===== config.mk =====
export PLATFORM = ihp-sg13g2
export DESIGN_NAME = matmul_sequencer
export DESIGN_NICKNAME = d
export VERILOG_FILES = /design/src/rtl/matmul_pkg.sv /design/src/rtl/matmul_mac.sv /design/src/rtl/matmul_sequencer.sv
export SDC_FILE = /design/constraint.sdc
export NUM_CORES = 2
export LEC_CHECK = 0
export BUFFER_PORTS_ARGS = -buffer_cell sg13g2_buf_2
export CAP_MARGIN = 20
export CORE_MARGIN = 20
export CORE_UTILIZATION = 30
export DETAILED_ROUTE_END_ITERATION = 7
export SLEW_MARGIN = 20
export SYNTH_ARGS = -nofsm -noshare
export SYNTH_HDL_FRONTEND = slang
export SYNTH_SLANG_ARGS = --single-unit

===== constraint.sdc =====
create_clock -name wishbone_clk_i -period 5.35 [get_ports wishbone_clk_i]
set_input_delay 0.8025 -clock wishbone_clk_i [delete_from_list [all_inputs] [get_ports wishbone_clk_i]]
set_output_delay 0.8025 -clock wishbone_clk_i [all_outputs]
set_load 0.02 [all_outputs]

===== src/rtl/matmul_pkg.sv =====
// Shared types and helpers for the matrix-multiply sequencer.
// Build option: MATMUL_SEQ_SAT_EN selects saturating accumulation in matmul_mac.
package matmul_pkg;

    localparam int IDX_W_DEFAULT   = 4;
    localparam int MAX_DIM_DEFAULT = 15;
    localparam int IDX_W_MAX       = 8;
    localparam int ADDR_W_MAX      = 2 * IDX_W_MAX;

    typedef enum logic [2:0] {
        S_IDLE,
        S_CHECK,
        S_RUN,
        S_DRAIN,
        S_WRITE,
        S_DONE
    } seq_state_t;

    // {row, col} addresses: row occupies the bits above the low idx_w column bits.
    function automatic logic [ADDR_W_MAX-1:0] pack_rc(input logic [IDX_W_MAX-1:0] row,
                                                      input logic [IDX_W_MAX-1:0] col,
                                                      input int idx_w);
        return (ADDR_W_MAX'(row) << idx_w) | ADDR_W_MAX'(col);
    endfunction

    function automatic logic [IDX_W_MAX-1:0] unpack_row(input logic [ADDR_W_MAX-1:0] addr,
                                                        input int idx_w);
        return IDX_W_MAX'(addr >> idx_w);
    endfunction

    function automatic logic [IDX_W_MAX-1:0] unpack_col(input logic [ADDR_W_MAX-1:0] addr,
                                                        input int idx_w);
        logic [ADDR_W_MAX-1:0] mask;
        mask = (ADDR_W_MAX'(1) << idx_w) - ADDR_W_MAX'(1);
        return IDX_W_MAX'(addr & mask);
    endfunction

endpackage


===== src/rtl/matmul_mac.sv =====
// 32x32 signed multiply-accumulate; operands arrive one cycle after the issue flags.
// Build option: MATMUL_SEQ_SAT_EN clamps the running sum to the signed 32-bit range.
module matmul_mac
    import matmul_pkg::*;
(
    input  logic        wishbone_clk_i,
    input  logic        wishbone_rst_i,
    input  logic        issue,
    input  logic        issue_first,
    input  logic [31:0] a_rdata,
    input  logic [31:0] b_rdata,
    output logic [31:0] acc_next
);

    logic        valid_reg;
    logic        first_reg;
    logic [31:0] acc_reg;
    logic [31:0] base;
    logic [31:0] step;

`ifdef MATMUL_SEQ_SAT_EN
    logic [63:0] prod;
    logic [64:0] sum;

    always_comb begin
        base = first_reg ? 32'd0 : acc_reg;
        prod = {{32{a_rdata[31]}}, a_rdata} * {{32{b_rdata[31]}}, b_rdata};
        sum  = {{33{base[31]}}, base} + {prod[63], prod};
        // Any disagreement among bits 64..31 means the sum left the 32-bit range.
        if (!sum[64] && (|sum[63:31]))
            step = 32'h7FFF_FFFF;
        else if (sum[64] && !(&sum[63:31]))
            step = 32'h8000_0000;
        else
            step = sum[31:0];
    end
`else
    logic [31:0] prod;

    always_comb begin
        base = first_reg ? 32'd0 : acc_reg;
        prod = a_rdata * b_rdata;
        step = base + prod;
    end
`endif

    assign acc_next = valid_reg ? step : acc_reg;

    always_ff @(posedge wishbone_clk_i) begin
        if (!wishbone_rst_i) begin
            valid_reg <= 1'b0;
            first_reg <= 1'b0;
            acc_reg   <= 32'd0;
        end else begin
            valid_reg <= issue;
            first_reg <= issue_first;
            acc_reg   <= acc_next;
        end
    end

endmodule


===== src/rtl/matmul_sequencer.sv =====
// Matrix-multiply control sequencer: validates a job, walks C row-major and drives A/B reads and C writes.
// Build option: MATMUL_SEQ_SAT_EN (saturating accumulation, implemented in matmul_mac).
module matmul_sequencer
    import matmul_pkg::*;
#(
    parameter int IDX_W   = IDX_W_DEFAULT,
    parameter int MAX_DIM = MAX_DIM_DEFAULT
) (
    input  logic               wishbone_clk_i,
    input  logic               wishbone_rst_i,
    input  logic               start,
    input  logic [IDX_W:0]     dim_m,
    input  logic [IDX_W:0]     dim_ka,
    input  logic [IDX_W:0]     dim_kb,
    input  logic [IDX_W:0]     dim_n,
    output logic               busy,
    output logic               done,
    output logic               err,
    output logic               a_rd_en,
    output logic [2*IDX_W-1:0] a_addr,
    input  logic [31:0]        a_rdata,
    output logic               b_rd_en,
    output logic [2*IDX_W-1:0] b_addr,
    input  logic [31:0]        b_rdata,
    output logic               c_we,
    output logic [2*IDX_W-1:0] c_addr,
    output logic [31:0]        c_wdata
);

    localparam logic [IDX_W:0] MAX_DIM_V = (IDX_W+1)'(MAX_DIM);
    localparam logic [IDX_W:0] ONE       = (IDX_W+1)'(1);

    seq_state_t       state_reg, state_next;
    logic [IDX_W-1:0] i_reg, i_next, j_reg, j_next, k_reg, k_next;
    logic [IDX_W:0]   dim_m_reg, dim_ka_reg, dim_kb_reg, dim_n_reg;
    logic             err_reg, err_next;
    logic             rd_en_reg, rd_first_reg, c_we_reg;
    logic [2*IDX_W-1:0] a_addr_reg, b_addr_reg, c_addr_reg;
    logic [31:0]      c_wdata_reg, acc_next;
    logic             job_bad, last_i, last_j, last_k;

    function automatic logic [2*IDX_W-1:0] rc(input logic [IDX_W-1:0] r, input logic [IDX_W-1:0] c);
        return (2*IDX_W)'(pack_rc(IDX_W_MAX'(r), IDX_W_MAX'(c), IDX_W));
    endfunction

    assign job_bad = (dim_m_reg == '0) || (dim_ka_reg == '0) || (dim_kb_reg == '0) ||
                     (dim_n_reg == '0) || (dim_m_reg > MAX_DIM_V) || (dim_ka_reg > MAX_DIM_V) ||
                     (dim_kb_reg > MAX_DIM_V) || (dim_n_reg > MAX_DIM_V) || (dim_ka_reg != dim_kb_reg);
    assign last_i  = ({1'b0, i_reg} == dim_m_reg - ONE);
    assign last_j  = ({1'b0, j_reg} == dim_n_reg - ONE);
    assign last_k  = ({1'b0, k_reg} == dim_ka_reg - ONE);

    always_comb begin
        state_next = state_reg;
        i_next     = i_reg;
        j_next     = j_reg;
        k_next     = k_reg;
        err_next   = err_reg;
        case (state_reg)
            S_IDLE: if (start) begin
                state_next = S_CHECK;
                err_next   = 1'b0;
            end
            S_CHECK: if (job_bad) begin
                err_next   = 1'b1;
                state_next = S_DONE;
            end else begin
                i_next     = '0;
                j_next     = '0;
                k_next     = '0;
                state_next = S_RUN;
            end
            S_RUN: if (last_k) state_next = S_DRAIN;
                   else        k_next     = k_reg + 1'b1;
            S_DRAIN: state_next = S_WRITE;
            S_WRITE: begin
                k_next     = '0;
                state_next = S_RUN;
                if (!last_j) begin
                    j_next = j_reg + 1'b1;
                end else if (!last_i) begin
                    j_next = '0;
                    i_next = i_reg + 1'b1;
                end else begin
                    state_next = S_DONE;
                end
            end
            S_DONE:  state_next = S_IDLE;
            default: state_next = S_IDLE;
        endcase
    end

    // Output registers load from next-state values so strobes line up with the state they belong to.
    always_ff @(posedge wishbone_clk_i) begin
        if (!wishbone_rst_i) begin
            state_reg    <= S_IDLE;
            i_reg        <= '0;
            j_reg        <= '0;
            k_reg        <= '0;
            err_reg      <= 1'b0;
            dim_m_reg    <= '0;
            dim_ka_reg   <= '0;
            dim_kb_reg   <= '0;
            dim_n_reg    <= '0;
            rd_en_reg    <= 1'b0;
            rd_first_reg <= 1'b0;
            c_we_reg     <= 1'b0;
            a_addr_reg   <= '0;
            b_addr_reg   <= '0;
            c_addr_reg   <= '0;
            c_wdata_reg  <= '0;
        end else begin
            state_reg    <= state_next;
            i_reg        <= i_next;
            j_reg        <= j_next;
            k_reg        <= k_next;
            err_reg      <= err_next;
            if (state_reg == S_IDLE && start) begin
                dim_m_reg  <= dim_m;
                dim_ka_reg <= dim_ka;
                dim_kb_reg <= dim_kb;
                dim_n_reg  <= dim_n;
            end
            rd_en_reg    <= (state_next == S_RUN);
            rd_first_reg <= (state_next == S_RUN) && (k_next == '0);
            c_we_reg     <= (state_next == S_WRITE);
            a_addr_reg   <= rc(i_next, k_next);
            b_addr_reg   <= rc(k_next, j_next);
            c_addr_reg   <= rc(i_next, j_next);
            if (state_next == S_WRITE)
                c_wdata_reg <= acc_next;
        end
    end

    matmul_mac u_mac (
        .wishbone_clk_i (wishbone_clk_i),
        .wishbone_rst_i (wishbone_rst_i),
        .issue          (rd_en_reg),
        .issue_first    (rd_first_reg),
        .a_rdata        (a_rdata),
        .b_rdata        (b_rdata),
        .acc_next       (acc_next)
    );

    assign busy    = (state_reg != S_IDLE) && (state_reg != S_DONE);
    assign done    = (state_reg == S_DONE);
    assign err     = done && err_reg;
    assign a_rd_en = rd_en_reg;
    assign b_rd_en = rd_en_reg;
    assign a_addr  = a_addr_reg;
    assign b_addr  = b_addr_reg;
    assign c_we    = c_we_reg;
    assign c_addr  = c_addr_reg;
    assign c_wdata = c_wdata_reg;

endmodule

==> qor.csv <==
stage,metric,value,unit
placement,dp_cells,4701,
layout,ff_latch_area,5144,sq um
synthesis,syn_area,50030,sq um
run_status,status,"finished, violations left",
critical_path,end_kind,flip-flop,
synthesis,yosysWarningCount,1,
critical_path,worstPathRequired,5.43,ns
synthesis,synthFlopType,dfrbpq_1,
global_route,gr-usage-metal3,0.1074,
timing,worstMarginPinSlew,0.3764,ns
layout,nFillCells,11376,
run_status,violations,fanout limit,
synthesis,synth_cell_types,39,
timing,holdWs,0.2626,ns
critical_path,path_max_fanout,7,
run,cap_violations,0,
clock_network,ctsLongestPathBuffers,2,
global_route,overflow,0,
layout,final_layout_size_suffix_gt1_frac,0.07047,
hold_path,hold_path.class,reg -> reg,
clock_network,clk_pin_slew_worst_paths,0.03,ns
layout,antenna_cells,0,
clock_network,root_buffer,buf_16,
placement,io_buffer_count,148,
floorplan,tap_cells,0,
floorplan,die_h,448.4,um
global_route,grt_busiest_layer,Metal2,
synthesis,synth_comb_area_leader,simple AND/OR/NAND/NOR gates,
placement,place.detailed.hpwl,95.08,mm
global_route,grtUsageTotal,0.06846,
clock_network,numCtsBuffers,17,
timing,max_freq,0.1909,GHz
floorplan,dieArea,201000,sq um
clock_network,h-tree-depth,4,
detailed_routing,drt_wl_total,112.8,mm
critical_path,slowest_stage,a221oi_1,
critical_path,start_kind,input pin,
synthesis,syn_inst,4486,
layout,stdcell_count,4924,
detailed_routing,routed_via_density,5.956,
synthesis,synth-simple-area-share,0.3222,
floorplan,num_rows,107,
synthesis,synth-seq-area-share,0.1028,
layout,nNetsFinal,5006,
timing,finalSetupViolations,0,
timing,drv_slew,0,
floorplan,die_w,448.4,um
clock_network,clock_sinks,105,
global_route,grt_max_degree,17,
global_route,grt_pass1_vias,27554,
synthesis,synth_compound_area_frac,0.1716,
clock_network,cts_tree,built,
global_route,use_metal2,0.1710,
timing,fin_worst_skew,0.007193,ns
critical_path,critPathArrivalTime,5.32,ns
timing,fin_crit_sh,0.9790,
placement,place_congestion,0.4918,
layout,syn2layout_area_growth,7.330,%
synthesis,avgSynthCellArea,11.15,sq um
detailed_routing,wl_per_cell,22.90,um
global_route,gr-usage-metal4,0.001609,
timing,relSlewSlack,0.8499,
layout,multi_input_area,40430,sq um
timing,drv_fanout,1,
detailed_routing,dr.pass1.iters,5,
timing,fin_crit,5.238,ns
global_route,antenna_found_initial,0,
global_route,grt_pass1_wl,172.6,mm
synthesis,synthMuxAreaShare,0.02067,
critical_path,crit_top_cell,buf_1,
critical_path,critPathKind,in -> reg,
detailed_routing,drcViolationCount,0,
clock_network,clk_latency,0.22,ns
detailed_routing,drtIter0Drc,1468,
timing,finalHoldViolCount,0,
critical_path,slowest_delay,0.23,ns
detailed_routing,ant_nets,0,
floorplan,core_area,165000,sq um
synthesis,yosys_register_bits,105,
detailed_routing,num_vias,29326,
synthesis,synth_xor_area_frac,0.2913,
floorplan,io-pin-count,149,
floorplan,start_util,0.3032,
[cell usage after synthesis, drive strengths merged, types with 89 or more instances]
cell	number	area (sq um)
xor2	238	3455
nor2	326	2370
o21ai	392	3556
or2	108	979.8
xnor2	766	11120
buf	415	4131
nand4	89	968.9
nand2	884	6423
and2	173	1569
dfrbpq	105	5144
a21oi	259	2371
a22oi	93	1009
[cells in the final DEF (no fill, tap or decap), types with 2 or more instances in the layout]
cell / n
nor2_1: 323
nand2_1: 877
nor3_2: 6
or2_1: 108
buf_8: 20
and3_1: 26
mux2_2: 2
a221oi_1: 40
buf_1: 438
a21o_1: 82
a22oi_1: 93
a21oi_2: 13
or4_1: 7
nand2_2: 7
a21o_2: 2
a21oi_1: 246
nor2b_1: 63
and4_1: 4
nor4_2: 2
nor2b_2: 3
o21ai_1: 392
inv_1: 83
xnor2_1: 766
or3_1: 19
nor3_1: 59
tiehi: 105
buf_2: 259
nand4_1: 89
nor2_2: 3
mux2_1: 55
buf_4: 8
nor4_1: 19
buf_16: 17
xor2_1: 238
and2_1: 172
nand3b_1: 18
nand3_1: 73
dfrbpq_1: 105
nand2b_1: 77
[per-layer routing]
layer | vias to the layer above | wire (um)
Metal5 | - | 25
Metal4 | 4 | 5027
Metal3 | 730 | 47160
Metal2 | 13142 | 60540
Metal1 | 15450 | -
[worst paths after layout]
kind	slack, ns	startpoint	end	depth (start not counted)
worst max-delay path	0.11	b_rdata[0]	c_wdata[14]	42
worst min-delay path	0.26	rd_first_reg	u_mac.first_reg	1
worst max register to register	0.38	u_mac.first_reg	c_wdata[14]	39
worst min register to register	0.26	rd_first_reg	u_mac.first_reg	1
[stage by stage]
stage	setup slack (ns)	TNS, ns	util	instance area (sq um)
6_report	0.1124	0	0.3254	53700
5_1_grt	-0.1933	-0.5683	0.3254	53700
4_1_cts	0.2033	0	0.3145	51890
3_5_place_dp	-0.02915	-0.06894	0.3096	51080
3_3_place_gp	0.05578	0	0.3096	51080
2_1_floorplan	0.7429	0	-	50780
[final cells by class]
class | count | area share
clock buffers | 17 | 0.01436
multi-input cells | 3887 | 0.7530
repair buffers | 725 | 0.1139
flip-flops and latches | 105 | 0.09580
tie cells | 105 | 0.01419
clock inverters | 7 | 0.0007096
inverters | 78 | 0.008042
[kinds of logic (layout without fill, tap and decap cells)]
family,Yosys count,in the layout
AOI/OAI and AO/OA,868,868
muxes,57,57
other,1,105
xor gates and xnor gates,1004,1004
and+or+nand+nor,1958,1958
DFF,105,105
buffers and inverters,493,827
[what timing repair did]
action,CTS,global route
gates resized for setup,0,76
endpoints found under the setup margin,0,12
hold buffers,0,0
endpoints found under the hold margin,0,0
setup buffers,0,199
[worst max-delay path, delay by kind of cell]
family / cells / cell delay [ns]
buffers and inverters: 21 / 1.81
multiplexers: 2 / 0.39
AO/OA/AOI/OAI: 5 / 0.62
XOR/XNOR: 6 / 0.96
AND/OR/NAND/NOR: 8 / 0.72
Power is left out: the tool's default activity adds up to more than one toggle a clock period on the data nets, which glitch-free logic cannot reach.
